--- src/rtl/minimig_autoconfig_pkg.sv ---
// Shared types and constants for the Minimig AutoConfig responder.
package minimig_autoconfig_pkg;

    typedef enum logic [2:0] {
        SCAN,
        IDLE,
        RD1,
        RD2,
        ACK
    } state_e;

    // Register byte offsets within the AutoConfig window
    localparam logic [7:0] REG_BASE_Z3 = 8'h44;
    localparam logic [7:0] REG_BASE_HI = 8'h48;
    localparam logic [7:0] REG_BASE_LO = 8'h4A;
    localparam logic [7:0] REG_SHUTUP  = 8'h4C;

    localparam logic [2:0] SLOT_Z2   = 3'd0;
    localparam logic [2:0] SLOT_Z3   = 3'd1;
    localparam logic [2:0] SLOT_Z3B0 = 3'd2;
    localparam logic [2:0] SLOT_ETH  = 3'd3;

endpackage

--- src/rtl/minimig_autoconfig_ctrl.sv ---
// AutoConfig bus responder: walks the board chain, answers reads from the nybble ROM and
// captures base/shut-up writes. Define AUTOCONFIG_ETH_EN to let slot 3 (Ethernet) take part.
module minimig_autoconfig_ctrl
    import minimig_autoconfig_pkg::*;
#(
    parameter int unsigned NUM_BOARDS = 4
) (
    input  logic        clk,
    input  logic        reset,
    input  logic        req,
    input  logic        wr,
    input  logic [6:0]  addr,
    input  logic [15:0] din,
    output logic [15:0] dout,
    output logic        ack,
    input  logic [3:0]  board_en,
    output logic [8:0]  rom_a,
    input  logic [3:0]  rom_q,
    output logic [7:0]  z2_base,
    output logic [15:0] z3_base,
    output logic [15:0] z3b0_base,
    output logic [15:0] eth_base,
    output logic [3:0]  configured,
    output logic        cfg_done
);

    localparam logic [2:0] NULL_IDX = 3'(NUM_BOARDS);
`ifdef AUTOCONFIG_ETH_EN
    localparam logic ETH_EN = 1'b1;
`else
    localparam logic ETH_EN = 1'b0;
`endif

    state_e      state_q, state_d;
    logic [2:0]  idx_q, idx_d;
    logic        pend_q, pend_d, pend_wr_q, pend_wr_d;
    logic [6:0]  pend_addr_q, pend_addr_d;
    logic [15:0] pend_din_q, pend_din_d;
    logic [3:0]  tmp_q, tmp_d;
    logic        ack_q, ack_d;
    logic [15:0] dout_q, dout_d;
    logic [8:0]  rom_a_q, rom_a_d;
    logic [7:0]  z2_q, z2_d;
    logic [15:0] z3_q, z3_d, z3b0_q, z3b0_d, eth_q, eth_d;
    logic [3:0]  cfg_q, cfg_d;

    logic [3:0]  en_eff;
    logic        act_req, act_wr, slot_live, retire;
    logic [6:0]  act_addr;
    logic [15:0] act_din;
    logic [7:0]  act_off;

    assign en_eff = {board_en[3] & ETH_EN, board_en[2:0]};

    // A held request takes priority over a live strobe on entry to IDLE
    always_comb begin
        act_req  = pend_q | req;
        act_wr   = pend_q ? pend_wr_q : wr;
        act_addr = pend_q ? pend_addr_q : addr;
        act_din  = pend_q ? pend_din_q : din;
        act_off  = {act_addr, 1'b0};
    end

    assign slot_live = (idx_q < NULL_IDX);
    assign retire = act_req && act_wr && slot_live &&
                    ((act_off == REG_SHUTUP) ||
                     (idx_q == SLOT_Z2 && act_off == REG_BASE_HI) ||
                     (idx_q != SLOT_Z2 && act_off == REG_BASE_Z3));

    always_ff @(posedge clk) begin
        if (reset) begin
            state_q <= SCAN;
            idx_q   <= '0;
        end else begin
            state_q <= state_d;
            idx_q   <= idx_d;
        end
    end

    always_comb begin
        state_d = state_q;
        idx_d   = idx_q;
        unique case (state_q)
            SCAN: begin
                if (slot_live && !en_eff[idx_q[1:0]]) begin
                    idx_d = idx_q + 3'd1;
                end else begin
                    state_d = IDLE;
                end
            end
            IDLE: begin
                if (retire) begin
                    state_d = SCAN;
                    idx_d   = idx_q + 3'd1;
                end else if (act_req && !act_wr && !act_addr[6]) begin
                    state_d = RD1;
                end
            end
            RD1:     state_d = RD2;
            RD2:     state_d = ACK;
            ACK:     state_d = IDLE;
            default: state_d = SCAN;
        endcase
    end

    always_comb begin
        ack_d       = 1'b0;
        dout_d      = dout_q;
        rom_a_d     = rom_a_q;
        z2_d        = z2_q;
        z3_d        = z3_q;
        z3b0_d      = z3b0_q;
        eth_d       = eth_q;
        cfg_d       = cfg_q;
        tmp_d       = tmp_q;
        pend_d      = pend_q;
        pend_wr_d   = pend_wr_q;
        pend_addr_d = pend_addr_q;
        pend_din_d  = pend_din_q;

        if (state_q == IDLE) begin
            pend_d = 1'b0;
        end else if (req && !pend_q) begin
            pend_d      = 1'b1;
            pend_wr_d   = wr;
            pend_addr_d = addr;
            pend_din_d  = din;
        end

        if (state_q == IDLE && act_req) begin
            if (act_wr) begin
                ack_d = 1'b1;
                if (slot_live && idx_q == SLOT_Z2) begin
                    if (act_off == REG_BASE_LO) begin
                        tmp_d = act_din[15:12];
                    end else if (act_off == REG_BASE_HI) begin
                        z2_d     = {act_din[15:12], tmp_q};
                        cfg_d[0] = 1'b1;
                    end
                end else if (slot_live && act_off == REG_BASE_Z3) begin
                    cfg_d[idx_q[1:0]] = 1'b1;
                    unique case (idx_q)
                        SLOT_Z3:   z3_d   = act_din;
                        SLOT_Z3B0: z3b0_d = act_din;
                        default:   eth_d  = act_din;
                    endcase
                end
            end else if (act_addr[6]) begin
                ack_d  = 1'b1;
                dout_d = 16'hFFFF;
            end else begin
                rom_a_d = {idx_q, act_addr[5:0]};
            end
        end

        if (state_q == RD2) begin
            ack_d  = 1'b1;
            dout_d = {rom_q, 12'hFFF};
        end
    end

    always_ff @(posedge clk) begin
        if (reset) begin
            ack_q       <= 1'b0;
            dout_q      <= 16'hFFFF;
            rom_a_q     <= '0;
            z2_q        <= '0;
            z3_q        <= '0;
            z3b0_q      <= '0;
            eth_q       <= '0;
            cfg_q       <= '0;
            tmp_q       <= '0;
            pend_q      <= 1'b0;
            pend_wr_q   <= 1'b0;
            pend_addr_q <= '0;
            pend_din_q  <= '0;
        end else begin
            ack_q       <= ack_d;
            dout_q      <= dout_d;
            rom_a_q     <= rom_a_d;
            z2_q        <= z2_d;
            z3_q        <= z3_d;
            z3b0_q      <= z3b0_d;
            eth_q       <= eth_d;
            cfg_q       <= cfg_d;
            tmp_q       <= tmp_d;
            pend_q      <= pend_d;
            pend_wr_q   <= pend_wr_d;
            pend_addr_q <= pend_addr_d;
            pend_din_q  <= pend_din_d;
        end
    end

    assign ack        = ack_q;
    assign dout       = dout_q;
    assign rom_a      = rom_a_q;
    assign z2_base    = z2_q;
    assign z3_base    = z3_q;
    assign z3b0_base  = z3b0_q;
    assign eth_base   = ETH_EN ? eth_q : 16'h0000;
    assign configured = {cfg_q[3] & ETH_EN, cfg_q[2:0]};
    assign cfg_done   = (idx_q == NULL_IDX);

endmodule

--- config.mk ---
export PLATFORM = asap7
export DESIGN_NAME = minimig_autoconfig_ctrl
export DESIGN_NICKNAME = d
export VERILOG_FILES = /design/src/rtl/minimig_autoconfig_pkg.sv /design/src/rtl/minimig_autoconfig_ctrl.sv
export SDC_FILE = /design/constraint.sdc
export NUM_CORES = 1
export LEC_CHECK = 0
export BUFFER_PORTS_ARGS = -buffer_cell BUFx3_ASAP7_75t_R
export CORE_UTILIZATION = 40
export CORNER = BC
export DETAILED_ROUTE_END_ITERATION = 8
export PLACE_DENSITY_LB_ADDON = 0.3
export SETUP_SLACK_MARGIN = 20.0
export SYNTH_ARGS = -nofsm -noshare
export SYNTH_HDL_FRONTEND = slang
export SYNTH_SLANG_ARGS = --single-unit
--- constraint.sdc ---
# times in ps, capacitances in fF
create_clock -name clk -period 270 [get_ports clk]
set_clock_uncertainty 15 [all_clocks]
set_input_delay 13.5 -clock clk [delete_from_list [all_inputs] [get_ports clk]]
set_output_delay 13.5 -clock clk [all_outputs]
set_load 2 [all_outputs]
* Word level (Yosys, flattened, before mapping) *
Index checks and enable logic that the tools add are counted.

cells by class
  add/subtract/negate cells = 1
  magnitude comparators = 3
  equal/unequal tests = 18
  mux-type cells = 26
  bitwise logic cells = 7
  reductions and logical operators = 38

operators with widths
  cell                                                  count
  2-to-1 mux 16 bit                                     5
  equality test 7 x 6 -> 1 bit (second input constant)  4
  AND reduction 5 bit                                   4
  2-to-1 mux 3 bit                                      5
  case mux 3 bit (5 select lines)                       1
  logical AND 1 bit                                     13
  2-to-1 mux 1 bit                                      11
  != test 2 bit (second input constant)                 5
  equality test 3 x 2 -> 1 bit (second input constant)  3
  AND reduction 3 bit                                   3
  AND reduction 4 bit                                   2
  nonzero test 2 bit                                    4
  2-to-1 mux 7 bit                                      1
  equality test 3 x 1 -> 1 bit (second input constant)  2
  equality test 3 bit (second input constant)           2
  zero test 3 bit                                       2
  case mux 3 bit (2 select lines)                       1
  inverter 1 bit                                        5
  zero test 1 bit                                       4
  OR 4 bit                                              1
  AND reduction 2 bit                                   2
  adder 3 x 1 -> 3 bit (second input constant)          1
  < comparator 2 x 3 -> 1 bit (second input constant)   1
  < comparator 3 bit (second input constant)            1
  other kinds (9)                                       10

word-level totals
  register bits = 93
  input port bits = 35
  output and inout bits = 87
  logic and storage cells = 108

* Longest topological paths before layout *
  depth in word-level cells = 8
  gate-level depth with buffers = 9

* Least setup slack after synthesis *
Ideal clock, no wire load.

  kind = register to register
  start = register pend_q
  end = register z3b0_q[10] (netlist: z3b0_base[10])
  setup time = 15.2 ps
  data arrival time = 214.9 ps
  data required time = 239.8 ps
  slack = 24.9 ps
  cell stages (with the launch flop) = 9
  buffers on the path = 2
  cells stage by stage = DFFHQNx1 -> BUFx6f -> NOR2x1 -> AO21x2 -> OA211x2 -> AND5x2 -> NAND3x2 -> BUFx2 -> OA211x2

on the way
  cells in the longest elaborated chain, start to end = 4
  elaborated cells between the ends (all ways) = 8

RTL lines
  what                                  RTL line                        text
  start: declaration                    minimig_autoconfig_ctrl.sv:36   logic pend_q, pend_d, pend_wr_q, pend_wr_d;
  start signal: assignment              minimig_autoconfig_ctrl.sv:187  pend_q <= pend_d;
  2-to-1 mux 7 bit                      minimig_autoconfig_ctrl.sv:59   act_addr = pend_q ? pend_addr_q : addr;
  equality test 7 x 6 -> 1 bit          minimig_autoconfig_ctrl.sv:140  end else if (slot_live && act_off == REG_BASE_Z3) begin
  logical AND 1 bit                     minimig_autoconfig_ctrl.sv:140
  AND reduction 5 bit (no source line)  n/a
  end signal: assignment                minimig_autoconfig_ctrl.sv:183  z3b0_q <= z3b0_d;
  end: declaration                      minimig_autoconfig_ctrl.sv:44   logic [15:0] z3_q, z3_d, z3b0_q, z3b0_d, eth_q, eth_d;

Several ways; a longest one is shown, not always the timed one.
A chain may end at the register's enable or synchronous reset.

* Worst setup path after layout *
  start = register pend_q
  end = register pend_din_q[1]

on the way
  cells in the longest elaborated chain, start to end = 3

RTL lines
  what                                  RTL line                        text
  zero test 1 bit                       minimig_autoconfig_ctrl.sv:123  end else if (req && !pend_q) begin
  logical AND 1 bit                     minimig_autoconfig_ctrl.sv:123
  AND reduction 2 bit (no source line)  n/a
  end signal: assignment                minimig_autoconfig_ctrl.sv:190  pend_din_q <= pend_din_d;
  end: declaration                      minimig_autoconfig_ctrl.sv:38   logic [15:0] pend_din_q, pend_din_d;

Every way passes these cells.

==> run_results.csv <==
group,metric,value,unit
layout,regArea,26.8,sq um
synthesis,synth.cell_area,65.0,sq um
min_path,hp-class,"primary input to flop",
power_and_ir_drop,p_leak,0.0576,uW
worst_setup_path,start_kind,"flop",
worst_setup_path,regToRegEndpoint,"pend_din_q[1]",
routing,num_vias,5124,
clocking,cts_max_path_buffers,2,
sta,finalHoldViolations,0,
worst_setup_path,crit_path_cell_trace,"INVx2 > BUFx4f > OR3x1 > BUFx6f > NAND2x1 > OA211x2 > BUFx2",
worst_setup_path,reg2regPathDepth,7,
global_routing,track_usage,8.18,%
layout,drive_gt1_share,48.4,%
synthesis,synthesis.instances,530,
layout,layout.nets,757,
sta,period_minus_slack,245,ps
routing,drt-wirelength-per-cell,1.74,microns
placed_design,dp_cells,696,
synthesis,yosysTopAreaCell,"DFFHQNx1",
synthesis,synthArstFlopShare,0,%
placed_design,hpwl,968,microns
synthesis,syn_area_per_cell,0.123,sq um
placed_design,globalplace.congestion,0.519,
sta,rsz0062_at_grt,"true",
routing,final_antenna_net_count,0,
routing,totalWireLength,1420,microns
floorplanning,fp.dieH,14.7,microns
sta,worstMarginPinSlew,83.2,ps
sta,maxSlewViolCount,0,
synthesis,ys_seq_area_share,41.3,%
worst_setup_path,crit_family,"buffers and inverters",
power_and_ir_drop,vdd_ir_drop_max,3770,uV
clocking,h-tree-depth,3,
min_path,hold_path_depth,4,
sta,final-setup-viol-count,0,
worst_setup_path,worstReg2RegStart,"pend_q",
synthesis,synth_most_common_cell,"DFFHQNx1",
worst_setup_path,max_stage_delay,49,ps
floorplanning,row_count,46,
synthesis,synth-xor-area-share,0,%
routing,m3WireLength,669,microns
synthesis,synth_comb_area_leader,"compound AO/OA/AOI/OAI gates",
synthesis,synth_ff_type,"DFFHQNx1",
global_routing,grt_pass1_vias,4883,
placed_design,port_buffers,91,
power_and_ir_drop,p_per_area,15100,nW/um^2
sta,min_period_over_period,90.7,%
synthesis,yosysTopAreaCellShare,41.3,%
synthesis,yosysUniqueCellTypes,33,
clocking,cts_tree,"done",
worst_setup_path,critPathRequiredTime,296,ps
worst_setup_path,crit_start,"pend_q",
global_routing,grt_pass1_wl,2250,microns
clocking,clk_latency,49,ps
synthesis,netlist_top_cells_area,"DFFHQNx1 (41%), OA211x2 (13%), NAND2x1 (10%)",
worst_setup_path,cp-endpoint,"pend_din_q[1]",
clocking,cts_root_buf,"BUFx4",
worst_setup_path,r2r_setup_slack,25,ps
worst_setup_path,critPathBufInv,4,
layout,fillers,894,
worst_setup_path,crit_type,"flop to flop",
clocking,cts_buffers,9,
synthesis,yosys.area_share.simple,20.0,%
floorplanning,dieArea,217,sq um
routing,viasPerCell,6.27,
routing,dr_wl_m4,126,microns
layout,n_antenna_cell,0,
floorplanning,ios,122,
layout,area_delta_synth_final,29.0,%
clocking,clock-sinks,92,
synthesis,synth_seq_cells,92,
routing,drt_iter0_markers,98,
status,status,"completed",
layout,final_cell_area,83.8,sq um
worst_setup_path,crit_slowest_cell,"DFFHQNx1",
synthesis,synth-compound-area-share,25.8,%
worst_setup_path,cp_num_cells,7,
flow_run,drv_cap,0,
global_routing,grt_max_degree,49,
floorplanning,core_area,158,sq um
worst_setup_path,cp_max_fo,48,
clocking,cts.clk_slew.worst_paths,19,ps
routing,drtPass1Iterations,3,
synthesis,synth_fa_ha_area_share,0,%
routing,wl_m2,545,microns
sta,slew_headroom,74.0,%
synthesis,synth_common_cells,"DFFHQNx1 (92), INVx1 (80), NAND2x1 (78)",
floorplanning,die_x,14.7,microns
worst_setup_path,critical_path_arrival,271,ps
layout,multi_input_area,30.0,sq um
floorplanning,start_util,41.2,%
layout,layoutNonFillerInstCount,817,
global_routing,grt_overflow,0,
worst_setup_path,crit_path_end_kind,"flop",
routing,drc_errors,0,
synthesis,yosysWarnings,1,
placed_design,placed_area,73.8,sq um
sta,setup_tns,0,ps
sta,max_freq,4080,MHz
==> per-stage QoR <==
step	worst slack (ps)	power, uW	util [%]	hold slack, ps
after global routing	17.0	1300	53.2	0.738
final	25.1	1260	53.2	3.37
after global placement	5.06	956	46.8	19.3
after detailed placement	2.20	957	46.8	20.3
after CTS	18.9	1260	52.7	0.329
after floorplan	24.9	907	-	-6.24
==> cell usage in the layout (no fill, tap or decap) <==
master,n
BUFx6f,9
AND2x2,5
AOI21x1,6
OR2x2,2
AND5x2,2
AO33x2,1
AOI22x1,1
NOR2x1,19
OA33x2,1
AO21x1,35
NAND2x2,3
INVx2,1
AND3x2,1
BUFx4,9
BUFx4f,2
OAI21x1,3
AND4x1,3
NAND3x2,1
AO211x2,1
BUFx2,100
INVx3,2
BUFx12f,1
BUFx3,107
OA22x2,1
TIELOx1,17
OA21x2,29
INVx1,80
OA211x2,72
TIEHIx1,12
AO21x2,1
DFFHQNx1,92
NAND3x1,2
OR3x1,4
AND3x1,21
NAND2x1,77
AOI211x1,2
==> worst min-delay path, cell delays in order <==
cell and delay [ps]:
BUFx2 11, BUFx3 12, OA21x2 20, OA211x2 22
==> metal layers <==
layer / up-vias / GRT usage, % / share of wire, %
M5: 0 / 3.86 / 5.7
M3: 288 / 16.1 / 47
M2: 2677 / 17.6 / 38
M4: 82 / 2.46 / 8.9
M7: - / 0 / 0
M6: 0 / 0 / 0
M1: 2077 / - / -
==> state kept, by name (all words and copies together) (netlist names) <==
name,flops
pend_q,1
ack,1
pend_addr_q,7
tmp_q,4
dout,4
z3b0_base,16
cfg_q,3
idx_q,3
pend_wr_q,1
rom_a,9
state_q,3
z3_base,16
pend_din_q,16
z2_base,8
==> worst min path at each step <==
stage / end / from / slack [ps]
after floorplan: rom_a[4] / reset / -6
after global placement: idx_q[2] / reset / 19
after detailed placement: cfg_q[0] / reset / 20
after CTS: z3b0_base[12] / din[12] / 0.3
after global routing: z3b0_base[13] / din[13] / 0.7
final: z3b0_base[13] / din[13] / 3
==> cells by family after synthesis <==
| kind of cell | Yosys count |
|---|---|
| AO/OA/AOI/OAI | 153 |
| flip-flops | 92 |
| buffers and inverters | 143 |
| other | 2 |
| AND/OR/NAND/NOR | 140 |
==> final cells by class <==
cell class | count | area share [%]
Timing Repair Buffer | 216 | 21.7
Clock buffer | 12 | 1.41
Tap cell | 92 | 3.20
Sequential cell | 92 | 32.0
Multi-Input combinational cell | 293 | 35.8
Inverter | 81 | 4.24
Tie cell | 29 | 1.51
Clock inverter | 2 | 0.174
==> what timing repair did <==
action	4_1_cts	5_1_grt
endpoints found under the hold margin	80	3
hold buffers	96	2
resized for setup	5	7
setup buffers	5	4
pin swaps	2	2
setup endpoints to repair	37	56
==> report_power, final <==
part	total (uW)	switching (uW)	internal, uW
Clock	269	166	102
Combinational	390	202	188
Sequential	603	31.7	571
Total	1260	400	862
Note: power is estimated with default switching activity, not from simulation.
